==> src/rtl/hazard_scoreboard.sv <==
// Decode-stage hazard scoreboard: forwarding selects, load-use and long-op interlocks.
// Optional performance counters are compiled in with HAZARD_SCOREBOARD_PERF_EN.
module hazard_scoreboard #(
    parameter int XLEN      = 32,
    parameter int ADDR_SIZE = 5,
    parameter int LAT_W     = 4
) (
    input  logic                 clk,
    input  logic                 rst,
    input  logic                 D_valid,
    input  logic [ADDR_SIZE-1:0] D_ra,
    input  logic [ADDR_SIZE-1:0] D_rb,
    input  logic [ADDR_SIZE-1:0] D_rd,
    input  logic                 D_we,
    input  logic                 D_long,
    input  logic [LAT_W-1:0]     D_lat,
    input  logic [ADDR_SIZE-1:0] EX_rd,
    input  logic [ADDR_SIZE-1:0] MEM_rd,
    input  logic [ADDR_SIZE-1:0] WB_rd,
    input  logic                 EX_we,
    input  logic                 MEM_we,
    input  logic                 WB_we,
    input  logic                 EX_ld,
    input  logic                 flush,
    output logic                 stall_D,
    output logic [1:0]           ra_sel,
    output logic [1:0]           rb_sel,
    output logic                 long_busy
`ifdef HAZARD_SCOREBOARD_PERF_EN
    ,
    output logic [31:0]          perf_stall_cnt,
    output logic [31:0]          perf_fwd_cnt
`endif
);

    // XLEN has no datapath in this block; it is only carried for parameter compatibility.
    if (XLEN < 1) begin : g_xlen_unused
    end

    logic [LAT_W-1:0]     l_cnt_q, l_cnt_d;
    logic [ADDR_SIZE-1:0] l_rd_q, l_rd_d;

    logic                           active;
    logic                           issue;
    logic                           load_use;
    logic                           long_raw;
    logic                           long_waw;
    logic                           structural;
    logic [1:0][ADDR_SIZE-1:0]      src;
    logic [1:0][1:0]                sel_w;
    logic [1:0]                     ld_hit;
    logic [1:0]                     l_hit;

    assign active    = D_valid && !flush;
    assign long_busy = (l_cnt_q != '0);
    assign src       = {D_rb, D_ra};

    genvar gi;
    generate
        for (gi = 0; gi < 2; gi++) begin : g_src
            logic nz;
            logic ex_hit;
            logic mem_hit;
            logic wb_hit;

            // Register 0 is hard-wired, so it never produces a hazard or a forward.
            assign nz      = (src[gi] != '0);
            assign ex_hit  = nz && EX_we  && (EX_rd  == src[gi]);
            assign mem_hit = nz && MEM_we && (MEM_rd == src[gi]);
            assign wb_hit  = nz && WB_we  && (WB_rd  == src[gi]);

            assign sel_w[gi] = !active              ? 2'b00 :
                               (ex_hit && !EX_ld)   ? 2'b01 :
                               mem_hit              ? 2'b10 :
                               wb_hit               ? 2'b11 : 2'b00;

            assign ld_hit[gi] = ex_hit && EX_ld;
            assign l_hit[gi]  = nz && (l_rd_q == src[gi]);
        end
    endgenerate

    assign ra_sel     = sel_w[0];
    assign rb_sel     = sel_w[1];
    assign load_use   = |ld_hit;
    assign long_raw   = long_busy && (|l_hit);
    assign long_waw   = long_busy && D_we && (D_rd != '0) && (D_rd == l_rd_q);
    // The long unit only accepts a new op once the counter has fully drained.
    assign structural = D_long && long_busy;
    assign stall_D    = active && (load_use || long_raw || long_waw || structural);
    assign issue      = active && D_long && !stall_D;

    always_comb begin
        l_cnt_d = l_cnt_q;
        l_rd_d  = l_rd_q;
        if (issue) begin
            l_cnt_d = (D_lat == '0) ? LAT_W'(1) : D_lat;
            l_rd_d  = D_rd;
        end else if (l_cnt_q != '0) begin
            l_cnt_d = l_cnt_q - LAT_W'(1);
            if (l_cnt_q == LAT_W'(1)) begin
                l_rd_d = '0;
            end
        end
    end

    always_ff @(posedge clk) begin
        if (rst) begin
            l_cnt_q <= '0;
            l_rd_q  <= '0;
        end else begin
            l_cnt_q <= l_cnt_d;
            l_rd_q  <= l_rd_d;
        end
    end

`ifdef HAZARD_SCOREBOARD_PERF_EN
    logic [31:0] perf_stall_q, perf_stall_d;
    logic [31:0] perf_fwd_q, perf_fwd_d;
    logic        fwd_any;

    assign fwd_any = (ra_sel != 2'b00) || (rb_sel != 2'b00);

    // Both counters saturate rather than wrap.
    always_comb begin
        perf_stall_d = perf_stall_q;
        perf_fwd_d   = perf_fwd_q;
        if (stall_D && (perf_stall_q != 32'hFFFF_FFFF)) begin
            perf_stall_d = perf_stall_q + 32'd1;
        end
        if (!stall_D && fwd_any && (perf_fwd_q != 32'hFFFF_FFFF)) begin
            perf_fwd_d = perf_fwd_q + 32'd1;
        end
    end

    always_ff @(posedge clk) begin
        if (rst) begin
            perf_stall_q <= '0;
            perf_fwd_q   <= '0;
        end else begin
            perf_stall_q <= perf_stall_d;
            perf_fwd_q   <= perf_fwd_d;
        end
    end

    assign perf_stall_cnt = perf_stall_q;
    assign perf_fwd_cnt   = perf_fwd_q;
`endif

endmodule

==> config.mk <==
export PLATFORM = asap7
export DESIGN_NAME = hazard_scoreboard
export DESIGN_NICKNAME = d
export VERILOG_FILES = /design/src/rtl/hazard_scoreboard.sv
export SDC_FILE = /design/constraint.sdc
export NUM_CORES = 1
export LEC_CHECK = 0
export BUFFER_PORTS_ARGS = -buffer_cell BUFx2_ASAP7_75t_R
export CAP_MARGIN = 40
export CORE_ASPECT_RATIO = 1.1
export CORE_MARGIN = 1
export CORE_UTILIZATION = 56
export CORNER = TC
export DETAILED_ROUTE_END_ITERATION = 12
export GPL_TIMING_DRIVEN = 1
export HOLD_SLACK_MARGIN = 5.0
export PLACE_DENSITY = 0.88
export SYNTH_ARGS = -nofsm -noshare
export SYNTH_HDL_FRONTEND = slang
export SYNTH_SLANG_ARGS = --single-unit
==> constraint.sdc <==
# times in ps, capacitances in fF
create_clock -name clk -period 849 [get_ports clk]
set_clock_uncertainty 15 [all_clocks]
set_input_delay 42.45 -clock clk [delete_from_list [all_inputs] [get_ports clk]]
set_output_delay 42.45 -clock clk [all_outputs]
set_load 1 [all_outputs]
=== Yosys cells after proc, flatten, opt, wreduce, memory -nomap -nowiden ===
Cells that the tools add are included.

* Register bits after elaboration: 9
* Input bits: 44
* Output and inout bits: 6
* Word-level logic and storage cells: 70

* Add/sub/neg operators: 1
* Equality and inequality tests: 10
* Multiplexer cells: 14
* Reductions and logical operators: 43

{| class="wikitable"
|+ Operator list
! kind !! count
|-
| equality test 5 bit || 9
|-
| logical AND 1 bit || 27
|-
| 2-to-1 mux 2 bit || 8
|-
| 2-to-1 mux 5 bit || 3
|-
| nonzero test 5 bit || 3
|-
| 2-to-1 mux 4 bit || 3
|-
| equality test 4 x 1 -> 1 bit (second input constant) || 1
|-
| logical NOT 4 bit || 1
|-
| nonzero test 2 bit || 2
|-
| nonzero test 4 bit || 1
|-
| OR reduction 2 bit || 2
|-
| subtractor 4 x 1 -> 4 bit (second input constant) || 1
|-
| logical NOT 1 bit || 3
|-
| logical OR 1 bit || 3
|-
| AND reduction 2 bit || 1
|}

=== Depth between registers and ports, before layout ===
Gate-level depths: netlist of run 1.

* Depth in word-level cells: 13
* Depth in mapped cells: 7
* Mapped depth without buffers: 6

=== Least setup slack after synthesis of run 1 ===
Ideal clock, no wire load.

* Path kind: input-to-reg
* Start point: input D_rb[1]
* End point: register l_cnt_q[1]
* Setup time: 18.6 ps
* Arrival time: 251.1 ps
* Required time: 815.4 ps
* Setup slack: 564.3 ps
* Stages: 7
* Cells stage by stage: BUFx6f -> OR5x1 -> AND3x2 -> AO22x2 -> NAND2x2 -> AND4x2 -> AO22x2

* Word-level cells in the longest chain between the ends: 12
* Elaborated cells between the ends (all ways): 18
* Classes of those cells: eq/ne: 2; mux: 1; reduce/logical: 15

{| class="wikitable"
|+ Ends and longest elaborated chain
! element !! RTL line !! source
|-
| start: declaration || 12 || <nowiki>input logic [ADDR_SIZE-1:0] D_rb,</nowiki>
|-
| nonzero test 5 bit || 67 || <nowiki>assign nz = (src[gi] != '0);</nowiki>
|-
| logical AND 1 bit (2 in series) || 68 || <nowiki>assign ex_hit = nz && EX_we && (EX_rd == src[gi]);</nowiki>
|-
| logical AND 1 bit || 77 || <nowiki>assign ld_hit[gi] = ex_hit && EX_ld;</nowiki>
|-
| OR reduction 2 bit || 84 || <nowiki>assign load_use = |ld_hit;</nowiki>
|-
| logical OR 1 bit * (3 in series) || 89 || <nowiki>assign stall_D = active && (load_use || long_raw || long_waw || structural);</nowiki>
|-
| logical AND 1 bit * || 89 ||
|-
| logical NOT 1 bit * || 90 || <nowiki>assign issue = active && D_long && !stall_D;</nowiki>
|-
| logical AND 1 bit * || 90 ||
|-
| 2-to-1 mux 4 bit / nonzero test 2 bit (equally long branches) || -- ||
|-
| end signal: assignment || 111 || <nowiki>l_cnt_q <= l_cnt_d;</nowiki>
|-
| end: declaration || 40 || <nowiki>logic [LAT_W-1:0] l_cnt_q, l_cnt_d;</nowiki>
|}

Mark *: on every way between the ends. The rest lies on a longest branch, timed or not.
A chain may end at the register's enable or synchronous reset.

=== Final worst setup path of run 1 ===
* Start point: register l_rd_q[1]
* End point: output stall_D

* Word-level cells in the longest chain between the ends: 8
* Elaborated cells between the ends (all ways): 12
* Classes of those cells: eq/ne: 3; reduce/logical: 9

{| class="wikitable"
|+ Ends and longest elaborated chain
! element !! RTL line !! source
|-
| start: declaration || 41 || <nowiki>logic [ADDR_SIZE-1:0] l_rd_q, l_rd_d;</nowiki>
|-
| start signal: assignment || 112 || <nowiki>l_rd_q <= l_rd_d;</nowiki>
|-
| equality test 5 bit || 78 || <nowiki>assign l_hit[gi] = nz && (l_rd_q == src[gi]);</nowiki>
|-
| logical AND 1 bit || 78 ||
|-
| OR reduction 2 bit || 85 || <nowiki>assign long_raw = long_busy && (|l_hit);</nowiki>
|-
| logical AND 1 bit || 85 ||
|-
| logical OR 1 bit || 89 ||
|-
| logical OR 1 bit * (2 in series) || 89 ||
|-
| logical AND 1 bit * || 89 ||
|-
| end: declaration || 25 || <nowiki>output logic stall_D,</nowiki>
|}

Marks and branches as above.

==> impl_summary.txt, run 1 <==
----------------------------------------------------
[GRT]
  First-pass GRT wire length ... 678 um
  Tot GR Track Use ... 8.42%
  Number of global-route vias before repair ... 1,578
  Largest net degree at the start of global routing ... 12
  Grt ovf ... 0

[Timing]
  Highest Clock Rate ... 2.90 GHz
  Final Hold Fails ... 0
  Hold slack final ... 13.0 ps
  Worst-case headroom to the max-slew limit ... 77.3%
  Final Max Tran Viols ... 0
  Number of setup violations in the final report ... 0
  Minimum clock period after layout ... 345 ps
  Transition time at the pin with the least slew margin ... 72.6 ps
  Ratio of final minimum period to clock period ... 40.7%
  Unrepaired setup endpoints after global routing ... false
  Accumulated negative setup slack ... 0 ps

[Worst setup path]
  Critical R2R Capture ... l_cnt_q[0]$_SDFFE_PP0P_
  Cell-by-cell trace of the critical path ... XNOR2x2 > OR4x1 > OR4x1 > NAND2x1 > OA21x2 > BUFx2
  WP data arrival ... 288 ps
  Kind of end point of the critical path ... output pin
  Critical path fanouts, max ... 4
  Cell type with the highest occurrence count on the critical path ... OR4x1_ASAP7_75t_R
  Top Family by Delay on Critical Path ... simple AND/OR/NAND/NOR gates
  Startpoint of the worst-slack reg-to-reg timing path ... l_rd_q[1]$_SDFFE_PP0P_
  Buffers & Inverters on Critical Path ... 1
  Required time of the critical path ... 792 ps
  Worst-case reg-to-reg path depth ... 6
  Type of the setup path with the least slack ... register to output pin
  Type of origin of the critical path ... register
  Max incr delay on CP ... 68 ps
  Max stage delay cell, worst path ... DFFHQNx1_ASAP7_75t_R
  Flop2flop setup slack ... 554 ps

[Yosys]
  Net Count, Synth ... 197
  Fraction of the yosys area taken by sequential cells ... 14.1%
  Most common library cells after synthesis ... XNOR2x2_ASAP7_75t_R, INVx1_ASAP7_75t_R, AND2x2_ASAP7_75t_R, AND3x1_ASAP7_75t_R, XOR2x2_ASAP7_75t_R
  Ranking of synthesized cells by area ... XNOR2x2_ASAP7_75t_R, DFFHQNx1_ASAP7_75t_R, XOR2x2_ASAP7_75t_R, AND2x2_ASAP7_75t_R, AND3x1_ASAP7_75t_R
  Cell type with the largest total area after synthesis ... XNOR2x2_ASAP7_75t_R
  Flip-flop and latch count after synthesis ... 9
  Top cell type's share of synthesized area ... 28.3%
  Synthesized cell area ... 18.7 um2
  Gate count after technology mapping ... 153
  Yosys warning count ... 1
  Number of different library cells in the post-synthesis netlist ... 27
  Mean post-synth cell area ... 0.122 um2
  Dominant cell by count in the synthesized netlist ... XNOR2x2_ASAP7_75t_R
  Main flop type after synthesis ... DFFHQNx1_ASAP7_75t_R
  Share of flip-flops with an asynchronous set or reset after synthesis ... 0%

[Clocking]
  Deepest clock path buffer count ... 2
  Total setup buffers inserted after CTS ... 0
  CTS H-Tree Depth ... 1
  Hold_buf cts ... 0
  Buffer cell driving the clock tree root ... BUFx2_ASAP7_75t_R
  Number of cells upsized or downsized after cts ... 0
  Sinks on Clock Net ... 9
  Clock tree from TritonCTS ... built
  Clock Latency Late Sink ... 39 ps
  Clock transition at the register clock pins on the worst setup and hold paths after CTS ... 19 ps
  Clock buffers created by TritonCTS ... 3

[Floorplan]
  Die Footprint ... 60.5 um2
  Die extent in y ... 8.06 um
  Starting density of the core ... 57.7%
  Placeable core region ... 32.4 um2
  Die width ... 7.51 um
  Std cell rows ... 22
  Top-Level Pins ... 50

[Route]
  M2 wire length ... 129 um
  First drt pass iteration count ... 2
  Antenna viol nets, final ... 0
  Post-DR vias/cell ... 6.35
  Average routed wire per standard cell ... 1.64 um
  Total via count in the routed design ... 1,575
  DRC violations left ... 0
  Iteration-0 DRC count of the detailed router ... 18
  Length of routed M3 wiring ... 207 um
  Final WL ... 407 um
  M4 Wirelength ... 39 um

[Pwr]
  Power consumption ... 47.0 uW
  Leakage power ... 20.1 nW
  Ratio of total power to cell area ... 1990 nW/um2
  Max IR drop VDD ... 1.67 mV

[Finish]
  Diode insertion count for antenna repair ... 0
  Number of nets in the layout ... 249
  Share of the core filled with cells ... 72.9%
  Fraction of layout cells with a size suffix above 1 ... 64.2%
  Final-layout fill cell count ... 168
  Layout Area Growth over Synthesis ... 26.4%

[Hold path]
  Endpoint with the worst hold slack ... l_cnt_q[2]$_SDFFE_PP0P_
  Hold_sp ... rst
  Cells on Worst Hold Path ... 3
  Hold/Removal Path Class ... input port to register

[Place]
  Count of buffers inserted at the top-level ports ... 49
  RD Place Congestion ... 0.479
  Post-DP HPWL ... 347 um

[Status]
  Outcome ... complete, no violations

[Run]
  Max-cap check violation count ... 0

----------------------------------------------------
how the worst max path moves through the flow:
stage	from	cells past startpoint	slack [ps]	endpoint
2_1_floorplan	D_rb[1]	7	564	l_cnt_q[1]$_SDFFE_PP0P_
3_3_place_gp	D_ra[1]	8	532	stall_D
3_5_place_dp	D_ra[1]	8	530	stall_D
4_1_cts	l_rd_q[1]$_SDFFE_PP0P_	6	503	stall_D
5_1_grt	l_rd_q[1]$_SDFFE_PP0P_	6	496	stall_D
6_report	l_rd_q[1]$_SDFFE_PP0P_	6	504	stall_D
where the power goes:
part | total, mW | leakage [nW] | internal [mW] | switching [mW]
Combinational | 0.0233 | 17.8 | 0.0142 | 0.00906
Sequential | 0.0146 | 1.99 | 0.0136 | 0.00104
Clock | 0.00904 | 0.273 | 0.00476 | 0.00429
Total | 0.0470 | 20.1 | 0.0326 | 0.0144
worst min-delay path, stage by stage:
cell and delay (ps):
BUFx2_ASAP7_75t_R 15, AO21x1_ASAP7_75t_R 16, OAI21x1_ASAP7_75t_R 7
through the flow:
stage | cells | setup WS, ps | instance area (um2)
2_1_floorplan | 153 | 564 | 18.7
3_3_place_gp | 244 | 532 | 23.3
3_5_place_dp | 244 | 530 | 23.3
4_1_cts | 248 | 503 | 23.6
5_1_grt | 248 | 496 | 23.6
6_report | 248 | 504 | 23.6
flip-flops by register name, indices dropped and copies added, names as in the netlist:
name and count:
l_cnt_q 4, l_rd_q 5
metal layers:
metal	GRT usage, %	vias up	share of wire [%]
M2	16.6	806	32
M3	17.6	106	51
M5	3.63	0	7.6
M4	2.83	34	9.6
M1	-	629	-
M7	0	-	0
M6	0	0	0
cell usage in the layout (no fill, tap or decap), types with 5 or more instances in the layout:
master / synthesis / layout
AND2x2_ASAP7_75t_R: 12 / 12
XNOR2x2_ASAP7_75t_R: 33 / 33
BUFx2_ASAP7_75t_R: 1 / 53
AND4x1_ASAP7_75t_R: 8 / 8
AND4x2_ASAP7_75t_R: 5 / 5
DFFHQNx1_ASAP7_75t_R: 9 / 9
NAND2x1_ASAP7_75t_R: 7 / 7
XOR2x2_ASAP7_75t_R: 10 / 10
AO21x2_ASAP7_75t_R: 5 / 5
AO21x1_ASAP7_75t_R: 6 / 6
AND3x1_ASAP7_75t_R: 10 / 10
INVx1_ASAP7_75t_R: 18 / 18
OA21x2_ASAP7_75t_R: 5 / 5
area by class of cell:
cell class / count / area (um2) / area share [%]
Clock buffer: 4 / 0.292 / 1.24
Inverter: 18 / 0.787 / 3.34
Multi-Input combinational cell: 124 / 15.0 / 63.7
Sequential cell: 9 / 2.62 / 11.1
Tap cell: 44 / 1.28 / 5.44
Timing Repair Buffer: 49 / 3.57 / 15.1
cell families after synthesis:
kind of cell | count (synthesis) | share of synthesized area [%]
DFF | 9 | 14.1
and+or+nand+nor | 55 | 28.6
AOI/OAI and AO/OA | 26 | 15.0
buffers and inverters | 20 | 5.39
xor gates and xnor gates | 43 | 36.9
No activity file was read; power rests on OpenSTA's default activity.
==> inputs of run 2 (changes only) <==
--- a/config.mk
+++ b/config.mk
@@ -9,12 +9,12 @@
 export CAP_MARGIN = 40
 export CORE_ASPECT_RATIO = 1.1
 export CORE_MARGIN = 1
-export CORE_UTILIZATION = 56
+export CORE_UTILIZATION = 52
 export CORNER = TC
 export DETAILED_ROUTE_END_ITERATION = 12
 export GPL_TIMING_DRIVEN = 1
 export HOLD_SLACK_MARGIN = 5.0
-export PLACE_DENSITY = 0.88
+export PLACE_DENSITY = 0.82
 export SYNTH_ARGS = -nofsm -noshare
 export SYNTH_HDL_FRONTEND = slang
 export SYNTH_SLANG_ARGS = --single-unit
==> constraint.sdc (replaced) <==
# times in ps, capacitances in fF
create_clock -name clk -period 337 [get_ports clk]
set_clock_uncertainty 15 [all_clocks]
set_input_delay 16.85 -clock clk [delete_from_list [all_inputs] [get_ports clk]]
set_output_delay 16.85 -clock clk [all_outputs]
set_load 1 [all_outputs]
==> impl_summary.txt, run 2 (same netlist as run 1, synthesis figures left out) <==
----------------------------------------------------
[Route]
  First drt pass iteration count ... 4 (was 2)
  Antenna viol nets, final ... 0 (unchanged)
  Final WL ... 412 um (was 407 um)
  DRC violations left ... 0 (unchanged)
  Post-DR vias/cell ... 6.24 (was 6.35)
  Average routed wire per standard cell ... 1.62 um (was 1.64 um)
  Total via count in the routed design ... 1,585 (was 1,575)
  Iteration-0 DRC count of the detailed router ... 24 (was 18)

[Pwr]
  Internal power consumption ... 82.9 uW (was 32.6 uW)
  Part of the total power dissipated in combinational logic ... 49.7% (was 49.6%)
  Ratio of total power to cell area ... 4990 nW/um2 (was 1990 nW/um2)
  Power consumption ... 120 uW (was 47.0 uW)
  Net switching fraction of the power ... 30.9% (was 30.6%)
  Part of the power in the clock network ... 19.5% (was 19.3%)
  Max IR drop VDD ... 4.30 mV (was 1.67 mV)
  Sequential Power Share ... 30.8% (was 31.2%)
  Leakage power ... 20.5 nW (was 20.1 nW)
  Total net switching power ... 37.0 uW (was 14.4 uW)

[Timing]
  Number of setup violations in the final report ... 0 (unchanged)
  Highest Clock Rate ... 3.10 GHz
  Final Max Tran Viols ... 0 (unchanged)
  Accumulated negative setup slack ... 0 ps (unchanged)
  Transition time at the pin with the least slew margin ... 73.1 ps (was 72.6 ps)
  Minimum clock period after layout ... 322 ps
  Worst-case headroom to the max-slew limit ... 77.1% (was 77.3%)
  Final Hold Fails ... 0 (unchanged)
  Ratio of final minimum period to clock period ... 95.7%
  Unrepaired setup endpoints after global routing ... false (unchanged)

[Clocking]
  Clock transition at the register clock pins on the worst setup and hold paths after CTS ... 17 ps (was 19 ps)
  Deepest clock path buffer count ... 2 (unchanged)
  Clock buffers created by TritonCTS ... 3 (unchanged)
  Buffer cell driving the clock tree root ... BUFx2_ASAP7_75t_R (unchanged)
  Sinks on Clock Net ... 9 (unchanged)
  Number of cells upsized or downsized after cts ... 0 (unchanged)
  Clock tree from TritonCTS ... built (unchanged)
  Clock Latency Late Sink ... 40 ps (was 39 ps)
  CTS H-Tree Depth ... 1 (unchanged)

[Finish]
  Final-layout fill cell count ... 199 (was 168)
  Reg with most FFs ... l_rd_q (unchanged)
  Most used cells in the layout excluding fill and tap cells ... BUFx2_ASAP7_75t_R, XNOR2x2_ASAP7_75t_R, INVx1_ASAP7_75t_R, AND2x2_ASAP7_75t_R (unchanged)
  Fraction of layout cells with a size suffix above 1 ... 65.2% (was 64.2%)
  Number of nets in the layout ... 255 (was 249)
  Biggest registers after layout ... l_rd_q (5), l_cnt_q (4) (unchanged)
  Area taken by flip-flops and latches ... 2.62 um2 (unchanged)
  Diode insertion count for antenna repair ... 0 (unchanged)
  Leading cell type in the layout, fill and taps excluded ... BUFx2_ASAP7_75t_R (unchanged)
  Layout Area Growth over Synthesis ... 28.7% (was 26.4%)
  Flip-flop count of the largest register, all copies and words added ... 5 (unchanged)
  Share of the core filled with cells ... 71.4% (was 72.9%)
  Total area of multi-input combinational cells ... 15.0 um2 (unchanged)
  Non-filler cells, final ... 254 (was 248)

[Floorplan]
  Die extent in y ... 8.29 um (was 8.06 um)
  Die Footprint ... 63.9 um2 (was 60.5 um2)
  Placeable core region ... 33.7 um2 (was 32.4 um2)
  Starting density of the core ... 55.5% (was 57.7%)
  Die width ... 7.71 um (was 7.51 um)
  Std cell rows ... 22 (unchanged)
  Top-Level Pins ... 50 (unchanged)

[Worst setup path]
  Max stage delay cell, worst path ... DFFHQNx1_ASAP7_75t_R (unchanged)
  WP data arrival ... 291 ps (was 288 ps)
  Cell-by-cell trace of the critical path ... XNOR2x2 > OR4x1 > OR4x1 > NAND2x1 > OA21x2 > BUFx2 (unchanged)
  Cell type with the highest occurrence count on the critical path ... OR4x1_ASAP7_75t_R (unchanged)
  Critical path fanouts, max ... 4 (unchanged)
  Flop2flop setup slack ... 41 ps (was 554 ps)
  Max incr delay on CP ... 70 ps (was 68 ps)
  Type of origin of the critical path ... register (unchanged)
  Kind of end point of the critical path ... output pin (unchanged)
  Type of the setup path with the least slack ... register to output pin (unchanged)
  Required time of the critical path ... 305 ps (was 792 ps)

[Place]
  RD Place Congestion ... 0.479 (about the same)
  Post-DP HPWL ... 355 um (was 347 um)
  Count of buffers inserted at the top-level ports ... 49 (unchanged)
  Total instance count after detailed placement ... 244 (unchanged)

[GRT]
  Largest net degree at the start of global routing ... 12 (unchanged)
  Grt ovf ... 0 (unchanged)
  Tot GR Track Use ... 8.45% (was 8.42%)
  First-pass GRT wire length ... 702 um (was 678 um)
  Number of global-route vias before repair ... 1,653 (was 1,578)

[Status]
  Outcome ... complete, no violations (unchanged)

[Run]
  Max-cap check violation count ... 0 (unchanged)

[Hold path]
  Hold/Removal Path Class ... input port to register (unchanged)

----------------------------------------------------
[run 2: power groups by stage]
stage	clock network (mW)	registers, mW	logic, mW
3_5_place_dp	0	0.0380	0.0583
4_1_cts	0.0233	0.0369	0.0595
6_report	0.0234	0.0369	0.0596
5_1_grt	0.0246	0.0370	0.0621
2_1_floorplan	0	0.0376	0.0410
3_3_place_gp	0	0.0379	0.0575
[run 2: path summary, 6_finish.rpt]
check | to | depth (start not counted) | start
setup / recovery | stall_D | 6 | l_rd_q[2]$_SDFFE_PP0P_
setup reg to reg | l_cnt_q[0]$_SDFFE_PP0P_ | 6 | l_rd_q[2]$_SDFFE_PP0P_
hold reg to reg | l_cnt_q[0]$_SDFFE_PP0P_ | 1 | l_cnt_q[0]$_SDFFE_PP0P_
hold / removal | l_rd_q[2]$_SDFFE_PP0P_ | 3 | D_rd[2]
[run 2: through the flow]
step                      hold slack (ps)  worst slack [ps]  cell area [um2]
final                                8.93              14.5             24.0
after global routing                 6.98              6.60             24.0
after CTS                            8.34              14.3             24.0
after detailed placement             31.1              44.3             23.3
after global placement               30.6              44.6             23.3
after floorplan                      10.9              57.4             18.7
[run 2: area by class of cell]
class	instances	share of cell area, %
well taps	44	5.34
flip-flops and latches	9	10.9
multi-input cells	124	62.6
clock buffers	4	1.21
repair buffers	55	16.7
inverters	18	3.27
[run 2: critical path, delay by kind of cell, from the launching register on]
family          cells  cell delay (ps)
compound gates      1               21
xor+xnor            1               43
simple gates        3               98
buf+inv             1               18
flops               1               70
[run 2: timing repair]
action | 4_1_cts | 5_1_grt
setup buffers | 0 | 0
hold buffers | 6 | 0
endpoints found under the setup margin | 0 | 0
hold endpoints to repair | 3 | 0
[run 2: metal layers]
layer	global-route usage, %	wire length (um)
M2	17.3	141
M3	16.6	197
M4	3.26	39
M5	4.03	34
M6	0	0
M7	0	0
==> inputs of run 3 (changes only) <==
==> constraint.sdc (replaced) <==
# times in ps, capacitances in fF
create_clock -name clk -period 337 [get_ports clk]
set_clock_uncertainty 15 [all_clocks]
set_input_delay 50.55 -clock clk [delete_from_list [all_inputs] [get_ports clk]]
set_output_delay 50.55 -clock clk [all_outputs]
set_load 1 [all_outputs]
==> impl_summary.txt, run 3 (same netlist as run 1, synthesis figures left out) <==
----------------------------------------------------
[Route]
  DRC violations left ... 0 (unchanged)
  M4 Wirelength ... 43 um (was 39 um)
  Antenna viol nets, final ... 0 (unchanged)
  Post-DR vias/cell ... 6.29 (was 6.24)
  M2 wire length ... 144 um (was 141 um)
  Iteration-0 DRC count of the detailed router ... 19 (was 24)
  Max Used Layer ... M5 (unchanged)
  Total via count in the routed design ... 1,609 (was 1,585)
  Length of routed M3 wiring ... 184 um (was 197 um)
  Average routed wire per standard cell ... 1.58 um (was 1.62 um)
  First drt pass iteration count ... 2 (was 4)
  Final WL ... 405 um (was 412 um)

[Worst setup path]
  Flop2flop setup slack ... 47 ps (was 41 ps)
  Max incr delay on CP ... 68 ps (was 70 ps)
  Cell type with the highest occurrence count on the critical path ... OR4x1_ASAP7_75t_R (unchanged)
  Max stage delay cell, worst path ... DFFHQNx1_ASAP7_75t_R (unchanged)
  Type of the setup path with the least slack ... register to output pin (unchanged)
  Worst-case reg-to-reg path depth ... 6 (unchanged)
  WP data arrival ... 282 ps (was 291 ps)
  Cell-by-cell trace of the critical path ... XNOR2x2 > OR4x1 > OR4x1 > NAND2x1 > OA21x2 > BUFx3 (was XNOR2x2 > OR4x1 > OR4x1 > NAND2x1 > OA21x2 > BUFx2)
  Type of origin of the critical path ... register (unchanged)
  Required time of the critical path ... 271 ps (was 305 ps)
  Critical R2R Capture ... l_cnt_q[0]$_SDFFE_PP0P_ (unchanged)
  Critical path fanouts, max ... 4 (unchanged)
  Kind of end point of the critical path ... output pin (unchanged)
  Startpoint of the worst-slack reg-to-reg timing path ... l_rd_q[1]$_SDFFE_PP0P_ (was l_rd_q[2]$_SDFFE_PP0P_)

[Finish]
  Share of the core filled with cells ... 72.2% (was 71.4%)
  Number of nets in the layout ... 257 (was 255)
  Flip-flop count of the largest register, all copies and words added ... 5 (unchanged)
  Layout Area Growth over Synthesis ... 30.2% (was 28.7%)
  Reg with most FFs ... l_rd_q (unchanged)
  Final-layout fill cell count ... 188 (was 199)
  Diode insertion count for antenna repair ... 0 (unchanged)
  Leading cell type in the layout, fill and taps excluded ... BUFx2_ASAP7_75t_R (unchanged)
  Most used cells in the layout excluding fill and tap cells ... BUFx2_ASAP7_75t_R, XNOR2x2_ASAP7_75t_R, INVx1_ASAP7_75t_R, AND2x2_ASAP7_75t_R (unchanged)
  Fraction of layout cells with a size suffix above 1 ... 65.6% (was 65.2%)
  Biggest registers after layout ... l_rd_q (5), l_cnt_q (4) (unchanged)

[Run]
  Max-cap check violation count ... 0 (unchanged)

[Hold path]
  Cells on Worst Hold Path ... 3 (unchanged)
  Hold/Removal Path Class ... input port to register (unchanged)
  Endpoint with the worst hold slack ... l_cnt_q[2]$_SDFFE_PP0P_ (was l_rd_q[2]$_SDFFE_PP0P_)
  Hold_sp ... D_lat[2] (was D_rd[2])

[Timing]
  Highest Clock Rate ... 2.88 GHz (was 3.10 GHz)
  Minimum clock period after layout ... 348 ps (was 322 ps)
  Number of setup violations in the final report ... 1 (was 0)
  Unrepaired setup endpoints after global routing ... true (was false)
  Worst-case headroom to the max-slew limit ... 77.1% (about the same)
  Post-route setup slack ... -10.7 ps (was 14.5 ps)
  Ratio of final minimum period to clock period ... 103% (was 95.7%)
  Transition time at the pin with the least slew margin ... 73.2 ps (was 73.1 ps)
  Final Hold Fails ... 0 (unchanged)
  Final Max Tran Viols ... 0 (unchanged)

[GRT]
  Number of global-route vias before repair ... 1,627 (was 1,653)
  Largest net degree at the start of global routing ... 12 (unchanged)
  First-pass GRT wire length ... 684 um (was 702 um)
  Tot GR Track Use ... 8.21% (was 8.45%)
  Grt ovf ... 0 (unchanged)

[Place]
  Post-DP HPWL ... 355 um (about the same)
  Setup Slack @ Placement ... 7.07 ps (was 44.3 ps)
  RD Place Congestion ... 0.508 (was 0.479)
  Count of buffers inserted at the top-level ports ... 49 (unchanged)

[Clocking]
  Deepest clock path buffer count ... 2 (unchanged)
  Sinks on Clock Net ... 9 (unchanged)
  Clock buffers created by TritonCTS ... 3 (unchanged)
  Clock Latency Late Sink ... 39 ps (was 40 ps)
  Clock transition at the register clock pins on the worst setup and hold paths after CTS ... 19 ps (was 17 ps)
  Buffer cell driving the clock tree root ... BUFx2_ASAP7_75t_R (unchanged)
  Clock tree from TritonCTS ... built (unchanged)
  CTS H-Tree Depth ... 1 (unchanged)
  Hold_buf cts ... 0 (was 6)

[Floorplan]
  Die extent in y ... 8.29 um (unchanged)
  Die Footprint ... 63.9 um2 (unchanged)
  Top-Level Pins ... 50 (unchanged)
  Starting density of the core ... 55.5% (unchanged)
  Placeable core region ... 33.7 um2 (unchanged)
  Std cell rows ... 22 (unchanged)
  Die width ... 7.71 um (unchanged)

[Status]
  Violations in the final reports ... setup timing
  Outcome ... complete, but fails checks (was complete, no violations)

[Pwr]
  Power consumption ... 121 uW (was 120 uW)
  Leakage power ... 21.1 nW (was 20.5 nW)
  Max IR drop VDD ... 4.50 mV (was 4.30 mV)
  Ratio of total power to cell area ... 4990 nW/um2 (about the same)

----------------------------------------------------
[run 3: through the flow]
stage	instance area [um2]	setup TNS [ps]	hold WS, ps	cells
after floorplan	18.7	0	44.6	153
after global placement	23.9	0	61.9	251
after detailed placement	23.9	0	62.7	251
after CTS	24.3	-10.8	20.5	256
after global routing	24.3	-18.2	21.4	256
final	24.3	-10.7	20.8	256
[run 3: worst max-delay path, delay by kind of cell, from the launching register on]
family          cells  cell delay, ps
buf+inv             1              16
xor+xnor            1              41
simple gates        3              96
flops               1              68
compound gates      1              22
[run 3: area by class of cell]
cell class | count | area, um2 | area share (%)
clock buffer | 4 | 0.292 | 1.20
tap | 44 | 1.28 | 5.28
inverter | 18 | 0.787 | 3.24
timing repair buffer | 57 | 4.29 | 17.6
sequential | 9 | 2.62 | 10.8
multi-input combinational | 124 | 15.0 | 61.9
[run 3: worst max path at each step]
stage / start / cells after the start / to / slack, ps
6_report: l_rd_q[1]$_SDFFE_PP0P_ / 6 / stall_D / -11
5_1_grt: l_rd_q[1]$_SDFFE_PP0P_ / 6 / stall_D / -18
4_1_cts: l_rd_q[1]$_SDFFE_PP0P_ / 6 / stall_D / -11
3_5_place_dp: D_rb[4] / 8 / stall_D / 7
3_3_place_gp: D_rb[4] / 8 / stall_D / 10
2_1_floorplan: D_rb[1] / 7 / l_cnt_q[1]$_SDFFE_PP0P_ / 44
[run 3: report_power, final]
part           switching, mW  internal [mW]  total (mW)  leakage (nW)
Combinational         0.0240         0.0379      0.0619          18.9
Clock                 0.0114         0.0120      0.0234         0.273
Sequential           0.00187         0.0342      0.0361          1.99
Total                 0.0372         0.0841       0.121          21.1
[run 3: timing repair]
item,4_1_cts,5_1_grt
endpoints found under the hold margin,0,0
setup buffers,1,0
gates cloned,0,0
resized for setup,1,0
pin swaps,3,0
endpoints found under the setup margin,1,1
[run 3: layer usage]
layer	vias up	GRT usage, %
M2	831	16.8
M3	102	16.0
M7	-	0
M6	0	0
M4	31	3.32
M5	0	3.90
M1	645	-
